[src/rtl/reg_bank_ctrl.sv]
// Fetch/decode/execute controller for a 4-entry register bank and an external ALU.
// Instructions are 8 bits: opcode [7:4], ra [3:2], rb [1:0].
module reg_bank_ctrl #(
    parameter int unsigned     BITS     = 8,
    parameter logic [BITS-1:0] PC_RESET = '0
) (
    input  logic            clk,
    input  logic            rst,
    output logic [BITS-1:0] mem_addr,
    output logic            mem_read_en,
    output logic            mem_write_en,
    output logic [BITS-1:0] mem_wdata,
    input  logic [BITS-1:0] mem_rdata,
    input  logic            mem_ready,
    output logic [1:0]      address_a,
    output logic [1:0]      address_b,
    output logic [1:0]      write_address,
    output logic [BITS-1:0] write_data,
    output logic            write_enable,
    input  logic [BITS-1:0] reg_data_a,
    input  logic [BITS-1:0] reg_data_b,
    output logic [3:0]      alu_op,
    input  logic [BITS-1:0] alu_result,
    output logic [BITS-1:0] pc,
    output logic            halted
);

    typedef enum logic [2:0] {StFetch, StDecode, StExec, StMem, StHalt} state_e;

    localparam logic [3:0] OpLastAlu = 4'h5;
    localparam logic [3:0] OpLd      = 4'h6;
    localparam logic [3:0] OpSt      = 4'h7;
    localparam logic [3:0] OpBrz     = 4'h8;
    localparam logic [3:0] OpHalt    = 4'hF;
    localparam logic [7:0] IrNop     = 8'h90;

    state_e          state_q;
    logic [7:0]      ir_q;
    logic [BITS-1:0] pc_q;
    logic [3:0]      opcode;
    logic            is_alu;

    assign opcode = ir_q[7:4];
    assign is_alu = (opcode <= OpLastAlu);

    always_ff @(posedge clk or posedge rst) begin
        if (rst) begin
            state_q <= StFetch;
            ir_q    <= IrNop;
            pc_q    <= PC_RESET;
        end else begin
            case (state_q)
                StFetch: begin
                    if (mem_ready) begin
                        ir_q    <= mem_rdata[7:0];
                        pc_q    <= pc_q + BITS'(1);
                        state_q <= StDecode;
                    end
                end
                StDecode: state_q <= StExec;
                StExec: begin
                    if (is_alu) begin
                        state_q <= StFetch;
                    end else if (opcode == OpLd || opcode == OpSt) begin
                        state_q <= StMem;
                    end else if (opcode == OpBrz) begin
                        if (reg_data_a == '0) begin
                            pc_q <= reg_data_b;
                        end
                        state_q <= StFetch;
                    end else if (opcode == OpHalt) begin
                        state_q <= StHalt;
                    end else begin
                        state_q <= StFetch;
                    end
                end
                StMem: begin
                    if (mem_ready) begin
                        state_q <= StFetch;
                    end
                end
                StHalt:  state_q <= StHalt;
                default: state_q <= StFetch;
            endcase
        end
    end

    always_comb begin
        mem_addr     = pc_q;
        mem_read_en  = 1'b0;
        mem_write_en = 1'b0;
        write_enable = 1'b0;
        alu_op       = 4'h0;
        case (state_q)
            StFetch: mem_read_en = 1'b1;
            StExec: begin
                alu_op       = opcode;
                write_enable = is_alu;
            end
            StMem: begin
                mem_addr     = reg_data_b;
                mem_read_en  = (opcode == OpLd);
                mem_write_en = (opcode == OpSt);
                // Load data lands in the bank on the same edge the access completes.
                write_enable = (opcode == OpLd) && mem_ready;
            end
            default: ;
        endcase
        if (rst) begin
            mem_read_en  = 1'b0;
            mem_write_en = 1'b0;
            write_enable = 1'b0;
            alu_op       = 4'h0;
        end
    end

    assign halted        = (state_q == StHalt) && !rst;
    assign mem_wdata     = reg_data_a;
    assign address_a     = ir_q[3:2];
    assign address_b     = ir_q[1:0];
    assign write_address = ir_q[3:2];
    assign write_data    = (opcode == OpLd) ? mem_rdata : alu_result;
    assign pc            = pc_q;

endmodule

[config.mk]
export PLATFORM = ihp-sg13g2
export DESIGN_NAME = reg_bank_ctrl
export DESIGN_NICKNAME = d
export VERILOG_FILES = /design/src/rtl/reg_bank_ctrl.sv
export SDC_FILE = /design/constraint.sdc
export NUM_CORES = 1
export LEC_CHECK = 0
export ABC_AREA = 1
export BUFFER_PORTS_ARGS = -buffer_cell sg13g2_buf_2
export CORE_ASPECT_RATIO = 0.9
export CORE_MARGIN = 20
export CORE_UTILIZATION = 25
export DETAILED_ROUTE_END_ITERATION = 8
export GPL_TIMING_DRIVEN = 0
export PLACE_DENSITY_LB_ADDON = 0.12
export SLEW_MARGIN = 20
export SYNTH_ARGS = -nofsm -noshare
export SYNTH_HDL_FRONTEND = slang
export SYNTH_SLANG_ARGS = --single-unit
[constraint.sdc]
create_clock -name clk -period 3.35 [get_ports clk]
set_clock_uncertainty 0.15 [all_clocks]
set_input_delay 0.1675 -clock clk [delete_from_list [all_inputs] [get_ports clk]]
set_output_delay 0.1675 -clock clk [all_outputs]
set_load 0.005 [all_outputs]
==> impl_metrics.ini, run 1 <==
[sta]
rsz0062_at_grt = false
slew_headroom_pct = 87.0
drv_fanout = 0
post-route-period-util_pct = 51.2
tightest_slew_ps = 325
setup-violations-final = 0
fin_tns_setup_ps = 0
finalMaxSlewViolations = 0
finalCriticalPeriod_ps = 1720
hold_viol_final = 0
max_freq_ghz = 0.583

[finish]
final_cells = 287
nets = 323
drive_gt1_share_pct = 33.8
areaGrowthSynthToFinish_pct = 39.6
final_util_pct = 37.2
antennaDiodeCount = 0

[worst_hold_path]
hold_start = reg_data_b[0]
worst_hold_path_type = in -> reg
hold_depth = 3
min_to = pc[0]$_DFFE_PP0P_

[cts]
cts_hold_buf = 2
clk_pin_slew_ps = 40
numCtsBuffers = 5
cts_sinks = 19
worstSkewPairLatency_ps = 190
cts_setup_buffers = 0
root_buffer = buf_4
htreeDepth = 2
cts_tree = built
ctsLongestPathBuffers = 2
cts_resized = 0

[power_and_ir_drop]
p_leak_uw = 0.357
power_uw = 1090
irDropWorstVdd_mv = 2.73
powerDensity_nw_per_um2 = 332

[grt]
grt_pass1_vias = 1508
grt_pass1_wl_um = 9960
grt.total_usage_pct = 4.93
grt_max_degree = 9
antenna_found_initial = 0
grt-ovfl-total = 0

[yosys]
synth_commonest_cells = nand2_1, nor2_1, a21oi_1
ys_seq_area_share_pct = 39.5
ys_types = 20
ys_ff_latch = 19
synth_ff_type = dfrbpq_1
synth_top_area_share_pct = 39.5
syn_nets = 222
synth_area_leaders = dfrbpq_1, nand2_1, a21oi_1
ys_warn_count = 1
netlist_area_um2 = 2360
yosysTopAreaCell = dfrbpq_1
synth.most_common_cell = nand2_1
syn_inst = 187
synth_area_per_cell_um2 = 12.6

[route]
drc = 0
via_per_inst = 5.01
wl_metal2_um = 3880
route.metal3.wl_um = 2960
first_pass_iters = 3
vias = 1437
wl_per_cell_um = 24.0
metal4_wirelength_um = 52
ant_nets = 0
top_layer = Metal4
dr.first_iter.drc_count = 20
wirelength_um = 6890

[worst_setup_path]
arrival_ps = 1400
required_ps = 3030
crit_path_end_kind = output port
worstSetupStartpointType = flop
critPathKind = reg -> out
r2r_slack_ps = 1950
rr_endpoint = pc[7]$_DFFE_PP0P_
path_max_fanout = 8
r2r.worst_path.cells = 9
r2r-start = state_q[0]$_DFFE_PP0P_

[run]
drv_cap = 0

[die]
num_io_pins = 81
die-area_um2 = 18800
die_x_um = 142
fp-row-count = 23
nWellTaps = 0
die_y_um = 132
start_util_pct = 26.6
core_area_um2 = 8850

[place]
gp_congestion = 0.542
numPortBuffers = 80
placed_cells = 278
dp_hpwl_um = 5780

[outcome]
outcome = finished, final reports clean
## cell families after synthesis
logic type,after synthesis,synth area share [%]
buffers and inverters,40,11.9
DFF,19,39.5
and+or+nand+nor,85,29.6
AOI/OAI and AO/OA,37,14.4
muxes,6,4.62
## routing by layer
layer   vias up  GRT usage, %
Metal4        0             0
Metal1      808             -
Metal2      620          12.2
Metal5        -             0
Metal3        9          8.00
## stage by stage
step           area (µm²)  hold slack [ps]  setup WS, ps
4_1_cts              3270             2.15          1600
5_1_grt              3290             17.9          1500
2_1_floorplan        2360             99.1          2250
6_report             3290             14.9          1630
3_3_place_gp         3080              126          1960
3_5_place_dp         3160              134          1810
## worst max-delay path: stages (launching register included)
cell and delay, ps:
dfrbpq_1 200, inv_1 70, nor3_2 290, buf_2 170, buf_1 190, mux2_1 200, buf_2 80
## sequential cells by signal, indices dropped and copies added, names as in the netlist
name and flops:
pc 8, state_q 3, ir_q 8
## power breakdown
group	total [µW]	internal [µW]	switching (µW)
clock network	109	55.8	52.6
logic	470	227	244
registers	515	454	60.6
total	1090	736	357
## how the worst max path moves through the flow
stage | start | end | slack [ps] | cells after the start
floorplan | state_q[1]$_DFFE_PP0P_ | mem_addr[6] | 2250 | 4
global placement | state_q[1]$_DFFE_PP0P_ | mem_write_en | 1960 | 6
detailed placement | state_q[1]$_DFFE_PP0P_ | mem_addr[6] | 1810 | 6
CTS | state_q[1]$_DFFE_PP0P_ | mem_addr[6] | 1600 | 6
global route | state_q[1]$_DFFE_PP0P_ | mem_addr[6] | 1500 | 6
finish | state_q[1]$_DFFE_PP0P_ | mem_addr[6] | 1630 | 6
## cell type report
type                       count  area, µm²
timing repair buffer          94        855
buffer                        20        169
clock buffer                   5       72.6
inverter                      20        112
sequential                    19        931
clock inverter                 1       5.44
fill                         620       5560
multi-input combinational    128       1140
## layout by cell type, fill, tap and decap left out, types with 2 or more instances in the layout
master	synthesis	final
dfrbpq_1	19	19
a21oi_1	20	20
buf_2	4	84
nand2_1	36	36
inv_1	18	19
and3_1	2	2
buf_4	0	5
dlygate4sd3_1	0	3
o21ai_1	15	15
inv_2	2	2
a22oi_1	2	2
nand2b_1	2	2
nand2_2	2	2
mux2_1	6	6
nor3_1	2	2
nand3_1	12	12
buf_1	15	26
nor2_1	24	24
nor3_2	3	3
No activity file was read; power rests on OpenSTA's default activity.
==> run 2, diff against run 1 <==
==> constraint.sdc (replaced) <==
create_clock -name clk -period 1.8 [get_ports clk]
set_clock_uncertainty 0.15 [all_clocks]
set_input_delay 0.09 -clock clk [delete_from_list [all_inputs] [get_ports clk]]
set_output_delay 0.09 -clock clk [all_outputs]
set_load 0.005 [all_outputs]
==> run 2 against run 1 <==
  * Global-route usage up 0.11 points
  * Sequential power rose by 86%
  * Hold slack got worse by 1.8 ps
  * Combinational power up 93%
  * Design area rose by 6.0%
  * Critical path type unchanged
  * Total power increased by 89%
  * Count of clock-buffer cells in the layout stayed put
  * Utilization grew 2.2 points
  * Non-clock buffer count up 12
==> impl_metrics.ini, run 2 (synthesis gave the netlist of run 1 again) <==
[outcome]
outcome = finished, final reports clean

[sta]
rsz0062_at_grt = false
finalCriticalPeriod_ps = 1650
max_freq_ghz = 0.607
tightest_slew_ps = 333
layout_setup_ws_ps = 151
setup-violations-final = 0
fin_tns_setup_ps = 0
drv_fanout = 0
slew_headroom_pct = 86.7
hold_viol_final = 0
finalMaxSlewViolations = 0
post-route-period-util_pct = 91.6

[cts]
clk_pin_slew_ps = 40
worstSkewPairLatency_ps = 190
root_buffer = buf_4
cts_hold_buf = 15
htreeDepth = 2
numCtsBuffers = 5
cts_setup_buffers = 0
cts_tree = built
ctsLongestPathBuffers = 2
cts_sinks = 19
cts_resized = 0

[finish]
final_cells = 299
fill_cells = 601
final_util_pct = 39.4
final_cell_mix = buf_2, nand2_1, buf_1
multi_input_area_um2 = 1140
nets = 335
areaGrowthSynthToFinish_pct = 47.9
drive_gt1_share_pct = 32.4
ff_latch_area_um2 = 931
antennaDiodeCount = 0
final_common_cell = buf_2

[worst_setup_path]
worstSetupStartpointType = flop
crit_path_end_kind = output port
critPathKind = reg -> out
path_max_fanout = 8
required_ps = 1560
arrival_ps = 1410

[die]
nWellTaps = 0
num_io_pins = 81
die-area_um2 = 18800
die_x_um = 142
core_area_um2 = 8850
die_y_um = 132
fp-row-count = 23
start_util_pct = 26.6

[run]
drv_cap = 0

[grt]
grt_max_degree = 9
grt-ovfl-total = 0
grt.total_usage_pct = 5.04
antenna_found_initial = 0
grt_pass1_vias = 1530
grt_pass1_wl_um = 10200

[route]
dr.first_iter.drc_count = 26
metal4_wirelength_um = 56
drc = 0
ant_nets = 0
wl_metal2_um = 4050
wl_per_cell_um = 23.7
wirelength_um = 7090
vias = 1489
via_per_inst = 4.98
top_layer = Metal4
route.metal3.wl_um = 2980
first_pass_iters = 3

[power_and_ir_drop]
irDropWorstVdd_mv = 5.11
powerDensity_nw_per_um2 = 593
p_leak_uw = 0.351
power_uw = 2070

[place]
pre_cts_ws_ps = 342
dp_hpwl_um = 5780
placed_cells = 278
numPortBuffers = 80
gp_congestion = 0.542

[worst_hold_path]
worst_hold_path_type = in -> reg
run 2: changes by cell type in the layout (fill, tap and decap cells not counted), sizes merged:
cell and delta:
dlygate4sd3 +12
run 2: layout make-up:
type                    count  area share [%]
multi-input cells         128            32.8
flip-flops and latches     19            26.7
repair buffers            106            30.1
clock buffers               5            2.08
inverters                  20            3.23
clock inverters             1           0.156
plain buffers              20            4.84
run 2: layer usage:
| layer | vias up | global-route usage (%) |
|---|---|---|
| Metal1 | 833 | - |
| Metal2 | 647 | 12.8 |
| Metal3 | 9 | 7.87 |
| Metal4 | 0 | 0 |
| Metal5 | - | 0 |
run 2: per-stage QoR:
step / hold WS [ps] / cell area, µm²
6_report: 13.1 / 3490
5_1_grt: 17.1 / 3490
4_1_cts: 2.28 / 3490
3_5_place_dp: 94.0 / 3160
3_3_place_gp: 93.3 / 3080
2_1_floorplan: 21.6 / 2360
run 2: path summary, 6_finish.rpt:
kind / startpoint / to / slack [ps] / depth (start not counted)
worst max-delay path: state_q[1]$_DFFE_PP0P_ / mem_addr[6] / 150 / 6
worst min-delay path: mem_ready / state_q[1]$_DFFE_PP0P_ / 10 / 3
worst max register to register: state_q[0]$_DFFE_PP0P_ / ir_q[5]$_DFFE_PP0P_ / 350 / 6
worst min register to register: ir_q[0]$_DFFE_PP0P_ / ir_q[0]$_DFFE_PP0P_ / 140 / 2
max in group asynchronous: rst / pc[1]$_DFFE_PP0P_ / 1080 / 4
min in group asynchronous: rst / pc[4]$_DFFE_PP0P_ / 130 / 3
run 2: report_power, final:
part / internal [µW] / total [µW] / switching (µW)
clock: 104 / 202 / 98.4
combinational: 448 / 905 / 458
sequential: 845 / 958 / 113
total: 1400 / 2070 / 669
run 2: worst max-delay path: stages, from the launching register on:
cell and delay (ps):
dfrbpq_1 200, inv_1 70, nor3_2 300, buf_2 180, buf_1 190, mux2_1 200
buf_2 80
==> run 3, diff against run 2 <==
--- a/config.mk
+++ b/config.mk
@@ -7,12 +7,13 @@
 export LEC_CHECK = 0
 export ABC_AREA = 1
 export BUFFER_PORTS_ARGS = -buffer_cell sg13g2_buf_2
-export CORE_ASPECT_RATIO = 0.9
+export CORE_ASPECT_RATIO = 0.8
 export CORE_MARGIN = 20
 export CORE_UTILIZATION = 25
 export DETAILED_ROUTE_END_ITERATION = 8
 export GPL_TIMING_DRIVEN = 0
 export PLACE_DENSITY_LB_ADDON = 0.12
+export RECOVER_POWER = 25
 export SLEW_MARGIN = 20
 export SYNTH_ARGS = -nofsm -noshare
 export SYNTH_HDL_FRONTEND = slang
==> run 3 against run 2 <==
  * Sequential power grew 0.5%
  * Clock power is essentially flat
  * Fmax grew 0.73%
  * Total power grew 0.29%
  * Cell count grew 0.33%
  * Via count shrank 0.81%
  * Critical path type unchanged
  * Largest cell class unchanged
  * Largest power group unchanged
  * Highest routed layer unchanged
==> impl_metrics.ini, run 3 (synthesis gave the netlist of run 1 again) <==
[outcome]
outcome = finished, final reports clean

[sta]
finalMaxSlewViolations = 0
drv_fanout = 0
finalCriticalPeriod_ps = 1640
max_freq_ghz = 0.611
slew_headroom_pct = 86.5
hold_viol_final = 0
fin_tns_setup_ps = 0
rsz0062_at_grt = false
setup-violations-final = 0
post-route-period-util_pct = 90.9
tightest_slew_ps = 338

[route]
wl_metal2_um = 4170
via_per_inst = 4.92
vias = 1477
dr.first_iter.drc_count = 36
drc = 0
route.metal3.wl_um = 2930
first_pass_iters = 4
ant_nets = 0
metal4_wirelength_um = 32
wl_per_cell_um = 23.8
wirelength_um = 7130

[die]
num_io_pins = 81
die_y_um = 127
nWellTaps = 0
die-area_um2 = 18800
core_area_um2 = 8980
die_x_um = 149
start_util_pct = 26.2
fp-row-count = 22

[cts]
numCtsBuffers = 5
ctsLongestPathBuffers = 2
root_buffer = buf_4
clk_pin_slew_ps = 40
cts_hold_buf = 15
htreeDepth = 2
cts_sinks = 19
cts_tree = built
cts_setup_buffers = 0
cts_resized = 0
worstSkewPairLatency_ps = 190

[worst_setup_path]
r2r-start = state_q[0]$_DFFE_PP0P_
slowest_delay_ps = 300
required_ps = 1560
crit_slowest_cell = nor3_2
cp_common_cell = buf_2
crit_start = state_q[1]$_DFFE_PP0P_
crit_path_end_kind = output port
critPathKind = reg -> out
path_max_fanout = 8
path_cells = inv_1, nor3_2, buf_2, buf_1, mux2_1, buf_2
arrival_ps = 1400
worstSetupStartpointType = flop

[finish]
drive_gt1_share_pct = 29.0
antennaDiodeCount = 0
nets = 336
final_cell_mix = buf_2, nand2_1, buf_1
final_common_cell = buf_2
final_util_pct = 38.8
areaGrowthSynthToFinish_pct = 47.8

[place]
gp_congestion = 0.541
dp_hpwl_um = 5810
numPortBuffers = 80

[run]
drv_cap = 0

[worst_hold_path]
hold_start = reg_data_b[2]
worst_hold_path_type = in -> reg

[grt]
grt_pass1_wl_um = 10500
grt.total_usage_pct = 5.14
grt-ovfl-total = 0
grt_max_degree = 9
antenna_found_initial = 0
grt_pass1_vias = 1560

[power_and_ir_drop]
powerDensity_nw_per_um2 = 595
p_leak_uw = 0.357
power_uw = 2070
irDropWorstVdd_mv = 6.73
run 3: changes by cell type in the layout (fill, tap and decap cells not counted):
cell and delta:
buf_1 +10, buf_2 -10, dlygate4sd3_1 +1
run 3: where the power goes:
group	total, µW	switching (µW)	internal (µW)
Combinational	908	464	445
Sequential	963	118	845
Clock	200	96.2	104
run 3: metal layers:
| metal | track usage [%] | part of all wire [%] | up-vias |
|---|---|---|---|
| Metal2 | 13.5 | 58 | 634 |
| Metal5 | 0 | 0 | - |
| Metal1 | - | - | 837 |
| Metal3 | 7.74 | 41 | 6 |
| Metal4 | 0 | 0.45 | 0 |
run 3: cell type report:
cell class | instances | area [µm²]
clock inverters | 1 | 5.44
flip-flops and latches | 19 | 931
plain buffers | 20 | 169
fillers | 615 | 5500
multi-input cells | 128 | 1140
inverters | 20 | 112
clock buffers | 5 | 72.6
repair buffers | 107 | 1050
run 3: worst max-delay path, delay by kind of cell, from the launching register on:
family / cells / cell delay [ps]
mux: 1 / 200
flops: 1 / 210
simple gates: 1 / 300
buf+inv: 4 / 510
run 3: path summary, 6_finish.rpt:
kind | to | slack (ps) | depth (start not counted)
min in group asynchronous | pc[3]$_DFFE_PP0P_ | 150 | 3
min reg2reg | ir_q[0]$_DFFE_PP0P_ | 150 | 2
max in group asynchronous | state_q[0]$_DFFE_PP0P_ | 1070 | 4
max | mem_addr[6] | 160 | 6
max reg2reg | ir_q[7]$_DFFE_PP1P_ | 350 | 6
min | pc[2]$_DFFE_PP0P_ | 30 | 5
run 3: stage by stage:
step                setup WS [ps]  hold slack, ps  instances  instance area [µm²]
CTS                           120           0.756        299                 3490
floorplan                     752            21.6        187                 2360
detailed placement            337             105        278                 3160
global route                 58.5            41.5        300                 3480
global placement              418             104        267                 3080
finish                        163            27.3        300                 3480
